===== src/rtl/fifo_rd_stream.sv =====
// Read-side drain stage for fifo_ip: pops an async-read FIFO into a two-entry
// output buffer with a registered valid/ready stream, packet last flag and beat count.
module fifo_rd_stream #(
  parameter int WordLength = 8,
  parameter int PktLen     = 4,
  parameter int CntBits    = 16
) (
  input  logic                  clk_i,
  input  logic                  rst_i,
  input  logic                  en_i,
  input  logic                  fifo_empty_i,
  input  logic [WordLength-1:0] fifo_data_i,
  output logic                  fifo_rd_o,
  output logic                  m_valid_o,
  input  logic                  m_ready_i,
  output logic [WordLength-1:0] m_data_o,
  output logic                  m_last_o,
  output logic [CntBits-1:0]    beat_cnt_o
);

  localparam int IdxBits = (PktLen > 1) ? $clog2(PktLen) : 1;
  localparam logic [IdxBits-1:0] IdxLast = IdxBits'(PktLen - 1);

  typedef enum logic [1:0] {
    ST_EMPTY = 2'd0,
    ST_ONE   = 2'd1,
    ST_TWO   = 2'd2
  } state_t;

  state_t                r_state;
  state_t                w_state_next;
  logic [WordLength-1:0] r_out;
  logic [WordLength-1:0] r_skid;
  logic [IdxBits-1:0]    r_idx;
  logic [CntBits-1:0]    r_cnt;

  logic w_valid;
  logic w_pop;
  logic w_take;
  logic w_load_out_fifo;
  logic w_load_out_skid;
  logic w_load_skid;

  assign w_valid = (r_state != ST_EMPTY);
  // The pop decision looks only at registered state, never at m_ready_i.
  assign w_pop   = en_i & ~fifo_empty_i & (r_state != ST_TWO) & ~rst_i;
  assign w_take  = w_valid & m_ready_i;

  always_ff @(posedge clk_i or posedge rst_i) begin
    if (rst_i) begin
      r_state <= ST_EMPTY;
    end else begin
      r_state <= w_state_next;
    end
  end

  always_comb begin
    w_state_next    = r_state;
    w_load_out_fifo = 1'b0;
    w_load_out_skid = 1'b0;
    w_load_skid     = 1'b0;
    case (r_state)
      ST_EMPTY: begin
        if (w_pop) begin
          w_load_out_fifo = 1'b1;
          w_state_next    = ST_ONE;
        end
      end
      ST_ONE: begin
        if (w_pop && w_take) begin
          w_load_out_fifo = 1'b1;
        end else if (w_pop) begin
          w_load_skid  = 1'b1;
          w_state_next = ST_TWO;
        end else if (w_take) begin
          w_state_next = ST_EMPTY;
        end
      end
      ST_TWO: begin
        if (w_take) begin
          w_load_out_skid = 1'b1;
          w_state_next    = ST_ONE;
        end
      end
      default: begin
        w_state_next = ST_EMPTY;
      end
    endcase
  end

  always_ff @(posedge clk_i or posedge rst_i) begin
    if (rst_i) begin
      r_out  <= '0;
      r_skid <= '0;
    end else begin
      if (w_load_out_fifo) begin
        r_out <= fifo_data_i;
      end else if (w_load_out_skid) begin
        r_out <= r_skid;
      end
      if (w_load_skid) begin
        r_skid <= fifo_data_i;
      end
    end
  end

  // Packet index and delivered-beat counter both advance on every take.
  always_ff @(posedge clk_i or posedge rst_i) begin
    if (rst_i) begin
      r_idx <= '0;
      r_cnt <= '0;
    end else if (w_take) begin
      r_cnt <= r_cnt + CntBits'(1);
      if (r_idx == IdxLast) begin
        r_idx <= '0;
      end else begin
        r_idx <= r_idx + IdxBits'(1);
      end
    end
  end

  assign fifo_rd_o  = w_pop;
  assign m_valid_o  = w_valid;
  assign m_data_o   = r_out;
  assign m_last_o   = w_valid & (r_idx == IdxLast);
  assign beat_cnt_o = r_cnt;

endmodule


===== config.mk =====
export PLATFORM = asap7
export DESIGN_NAME = fifo_rd_stream
export DESIGN_NICKNAME = d
export VERILOG_FILES = /design/src/rtl/fifo_rd_stream.sv
export SDC_FILE = /design/constraint.sdc
export NUM_CORES = 1
export LEC_CHECK = 0
export ABC_AREA = 1
export BUFFER_PORTS_ARGS = -buffer_cell BUFx2_ASAP7_75t_R
export CORE_MARGIN = 2.5
export CORE_UTILIZATION = 50
export CORNER = WC
export CTS_CLUSTER_SIZE = 25
export DETAILED_ROUTE_END_ITERATION = 16
export PLACE_DENSITY = 0.74
export SLEW_MARGIN = 20
export SYNTH_ARGS = -nofsm -noshare
export SYNTH_HDL_FRONTEND = slang
export SYNTH_SLANG_ARGS = --single-unit

===== constraint.sdc =====
# times in ps, capacitances in fF
create_clock -name clk_i -period 970 [get_ports clk_i]
set_clock_uncertainty 15 [all_clocks]
set_input_delay 48.5 -clock clk_i [delete_from_list [all_inputs] [get_ports clk_i]]
set_output_delay 48.5 -clock clk_i [all_outputs]
set_load 2 [all_outputs]

==> flow_summary.ini, run 1 <==
[run_status]
status = finished clean

[routing]
avgRoutedWirePerCell_um = 1.61
drt_pass1_iterations = 3
wl_um = 531
m4_length_um = 56
viasPerCell = 5.40
wl_m2_um = 206
vias = 1775
postRouteAntennaNets = 0
first_iter_violations = 11
route.m3.wl_um = 246
drc_errors = 0

[floorplanning]
die_w_um = 12.6
die_y_um = 12.6
rows = 27
io_pins = 40
die_area_sq_um = 159
initial_core_util_pct = 52.5
coreArea_sq_um = 55.1

[cts]
hold_buffers = 10
cts_buffers = 5
cts_tree = built
clkSinkCount = 36
clk_path_buf_depth = 2
htreeDepth = 2
clockRootBuffer = BUFx2
ctsResizeCount = 0
postCtsSetupBuffers = 0
clk_latency_ps = 77
path_clk_slew_ps = 49

[timing]
setup_viol = 0
fin_crit_sh_pct = 45.4
slew_violations = 0
min_period_ps = 440
fin_setup_tns_ps = 0
maxSlewHeadroom_pct = 54.5
grt_setup_unrepaired = false
finalHoldViolCount = 0
tightest_slew_ps = 145
max_freq_mhz = 2270

[place]
io_buffers = 39
dp_hpwl_um = 433
place_area_sq_um = 34.5
dp_cells = 311
routabilityCongestion = 0.530

[cells_and_area]
layout_common_cells = BUFx2, DFFASRHQNx1, TIEHIx1
drive_above_1_share_pct = 37.5
final_nets = 287
final_common_cell = BUFx2
synthToLayoutAreaGrowth_pct = 24.2
post-route-cell-area_sq_um = 35.9
instances_no_fill = 329
num_antenna_cells = 0

[pwr]
p_leak_nw = 352
p_per_area_mw_per_mm2 = 2830
max-vdd-ir-drop_mv = 0.686

[grt]
grt_pass1_wl_um = 850
grt_pass1_vias = 1739
overflow = 0
grt_usage_pct = 4.12
grt_max_degree = 22

[critical_path]
worst-path-buf-inv = 3
path_cells = INVx3 > NOR2x2 > INVx4 > AND3x1 > BUFx2 > NAND2x1 > OAI21x1
start_kind = flop
crit_type = reg2reg
worstPathRequired_ps = 1000
crit_fanout = 17
worst_path_max_delay_cell = DFFASRHQNx1
cp_slowest_stage_delay_ps = 134
end_kind = flop
critPathTopFamily = buffers and inverters
arrival_ps = 470

[yosys]
syn-instance-count = 184
syn_area_per_cell_sq_um = 0.157
synthArstFlopShare_pct = 100
synthFlopType = DFFASRHQNx1
yosys_warnings = 1
yosysSeqAreaShare_pct = 47.2
synth_cell_type_count = 27
ys_ff_latch = 36
synthesis.area_sq_um = 28.9

[run]
drv_cap = 0

[worst_hold_path]
hold_class = in2reg
[metal layers]
layer  track usage (%)  part of all wire [%]  vias up
M1                   -                     -      703
M2                8.59                    39      964
M3                7.84                    46       81
M4                2.19                    11       27
M5                1.55                   4.0        0
M6                   0                     0        0
M7                   0                     0        -
[registers in the layout, summed over array words and instances (netlist names)]
name and count:
r_skid 8, r_idx 2, m_data_o 8, r_state 2, beat_cnt_o 16
[power by group]
part           internal (W)  switching (W)  total [W]
Sequential        0.0000415     0.00000809  0.0000497
Clock            0.00000837      0.0000108  0.0000191
Combinational     0.0000155      0.0000170  0.0000328
[Yosys cell counts, types with 2 or more instances]
library cell  count  area (sq um)
OAI21x1          16          1.87
XOR2x1            2         0.350
NAND2x2           6         0.875
OA21x2            3         0.306
AND2x2            7         0.612
NAND2x1          14          1.22
NOR2x1           18          1.57
XOR2x2           12          1.92
AND3x1            5         0.437
NOR3x1            4         0.642
AO21x1            3         0.262
NOR2x2            3         0.437
DFFASRHQNx1      36          13.6
INVx2             6         0.350
NAND3x2           2         0.583
AOI21x1          11          1.28
AND3x4            2         0.408
INVx1            25          1.09
[through the flow]
stage | utilization, % | power, W | hold slack [ps] | setup WS (ps)
final | 65.2 | 0.000102 | 8.14 | 530
after global routing | 65.2 | 0.000106 | 0.495 | 514
after CTS | 65.2 | 0.000103 | 4.75 | 531
after detailed placement | 62.6 | 0.0000837 | 67.8 | 538
after global placement | 62.6 | 0.0000831 | 66.3 | 545
after floorplan | - | 0.0000741 | 38.1 | 575
[kinds of logic after synthesis]
| family | synth area share [%] |
|---|---|
| xor gates and xnor gates | 7.86 |
| buffers and inverters | 7.26 |
| and+or+nand+nor | 24.7 |
| other | 0.151 |
| AOI/OAI and AO/OA | 12.9 |
| DFF | 47.2 |
[final timing paths]
path,cells after the start,startpoint,slack [ps],endpoint
worst max register to register,7,r_state[0],530,r_skid[3]
max in group asynchronous,5,rst_i,765,beat_cnt_o[8]
worst min register to register,1,m_data_o[3],66,m_data_o[3]
min in group asynchronous,4,rst_i,25,beat_cnt_o[13]
worst max-delay path,7,r_state[0],530,r_skid[3]
worst min-delay path,4,fifo_data_i[0],8,m_data_o[0]
[layout make-up]
| cell class | instances | area, sq um |
|---|---|---|
| Timing Repair Buffer | 51 | 3.72 |
| Tap cell | 54 | 1.57 |
| Inverter | 33 | 1.60 |
| Clock buffer | 8 | 0.685 |
| Tie cell | 36 | 1.57 |
| Fill cell | 314 | 19.2 |
| Multi-Input combinational cell | 111 | 13.1 |
| Sequential cell | 36 | 13.6 |
[worst register-to-register path, stage delays in order, from the launching register on]
cell	delay [ps]
DFFASRHQNx1	134
INVx3	29
NOR2x2	30
INVx4	23
AND3x1	39
BUFx2	84
NAND2x1	39
OAI21x1	18
(Power assumes the default switching activity.)
==> run 2, diff against run 1 <==
- clock period: 970 -> 450 ps (I/O delays scaled with it)
==> run 2 against run 1 <==
Compared with the run above: largest power group unchanged; worst setup slack got worse by 480 ps; maximum frequency increased by 9.0%; clock power increased by 130%; register-to-register slack got worse by 480 ps.
==> flow_summary.ini, run 2 (same netlist as run 1, synthesis figures left out) <==
[timing]
min_period_ps = 404
maxSlewHeadroom_pct = 49.3
finalHoldViolCount = 0
fin_hold_ws_ps = 6.06
setup_viol = 0
fin_crit_sh_pct = 89.8
tightest_slew_ps = 162
max_freq_mhz = 2470
grt_setup_unrepaired = false
fin_setup_tns_ps = 0
slew_violations = 0

[critical_path]
arrival_ps = 440
r2r-start = r_state[1]
start_kind = flop
worstPathRequired_ps = 486
end_kind = flop
crit_fanout = 17
crit_type = reg2reg
cp-startpoint = r_state[1]

[grt]
grt_pass1_vias = 1834
grt_max_degree = 26
grt_usage_pct = 4.31
grt_pass1_wl_um = 901
overflow = 0

[worst_hold_path]
hold_class = in2reg
min-delay-start = m_ready_i

[run]
drv_cap = 0

[cells_and_area]
final_nets = 299
post-route-cell-area_sq_um = 36.9
num_antenna_cells = 0
synthToLayoutAreaGrowth_pct = 27.4
drive_above_1_share_pct = 40.1
layout_common_cells = BUFx2, DFFASRHQNx1, TIEHIx1
largest_register_ffs = 16
final_common_cell = BUFx2

[place]
dp_hpwl_um = 419
io_buffers = 39
place_area_sq_um = 34.7
routabilityCongestion = 0.531

[floorplanning]
die_area_sq_um = 159
coreArea_sq_um = 55.1
die_y_um = 12.6
die_w_um = 12.6
rows = 27
initial_core_util_pct = 52.5
io_pins = 40

[cts]
clockRootBuffer = BUFx2
path_clk_slew_ps = 49
postCtsSetupBuffers = 0
clkSinkCount = 36
cts_buffers = 5
htreeDepth = 2
cts_tree = built
clk_path_buf_depth = 2
clk_latency_ps = 78

[routing]
first_iter_violations = 32
drc_errors = 0
drt_pass1_iterations = 2
wl_um = 532
vias = 1825
avgRoutedWirePerCell_um = 1.56
postRouteAntennaNets = 0
viasPerCell = 5.35

[run_status]
status = finished clean

[pwr]
p_leak_nw = 367
max-vdd-ir-drop_mv = 1.71
p_per_area_mw_per_mm2 = 6020
==> run 2: stage by stage <==
step / total power [W] / worst slack, ps / util, % / cells
2_1_floorplan: 0.000159 / 70.6 / - / 219
3_3_place_gp: 0.000179 / 56.9 / 62.9 / 313
3_5_place_dp: 0.000180 / 51.3 / 62.9 / 313
4_1_cts: 0.000224 / 45.0 / 66.9 / 341
5_1_grt: 0.000232 / 30.4 / 66.9 / 341
6_report: 0.000222 / 45.8 / 66.9 / 341
==> run 2: worst paths after layout <==
kind	end	slack, ps	cells past startpoint
worst min-delay path	r_state[1]	6	4
worst max register to register	r_skid[3]	46	6
worst min register to register	m_data_o[1]	66	1
min in group asynchronous	beat_cnt_o[13]	19	5
worst max-delay path	r_skid[3]	46	6
max in group asynchronous	beat_cnt_o[9]	323	5
==> run 2: repair_timing <==
action / CTS / global route
endpoints found under the hold margin: 28 / 0
resized for setup: 0 / 0
hold buffers: 20 / 0
==> run 2: area by class of cell <==
type / instances / area (sq um)
sequential: 36 / 13.6
tie: 36 / 1.57
clock buffer: 7 / 0.642
timing repair buffer: 63 / 4.61
multi-input combinational: 111 / 13.1
tap: 54 / 1.57
fill: 322 / 18.3
inverter: 33 / 1.60
clock inverter: 1 / 0.0729
==> run 2: report_power, final <==
| part | internal [W] | switching, W |
|---|---|---|
| Combinational | 0.0000346 | 0.0000371 |
| Sequential | 0.0000895 | 0.0000174 |
| Clock | 0.0000186 | 0.0000244 |
| Total | 0.000143 | 0.0000788 |
==> run 2: per-layer routing <==
metal / up-vias / track usage, % / wire length, um
M1: 725 / - / -
M2: 996 / 9.10 / 211
M3: 80 / 8.42 / 247
M4: 24 / 1.99 / 52
M5: 0 / 1.50 / 20
M6: 0 / 0 / 0
M7: - / 0 / 0
==> run 2: worst max-delay path: stages, from the launching register on <==
cell and delay, ps:
DFFASRHQNx1 136, NOR2x2 52, INVx4 23, AND3x1 39
BUFx3 63, NAND2x1 32, OAI21x1 17
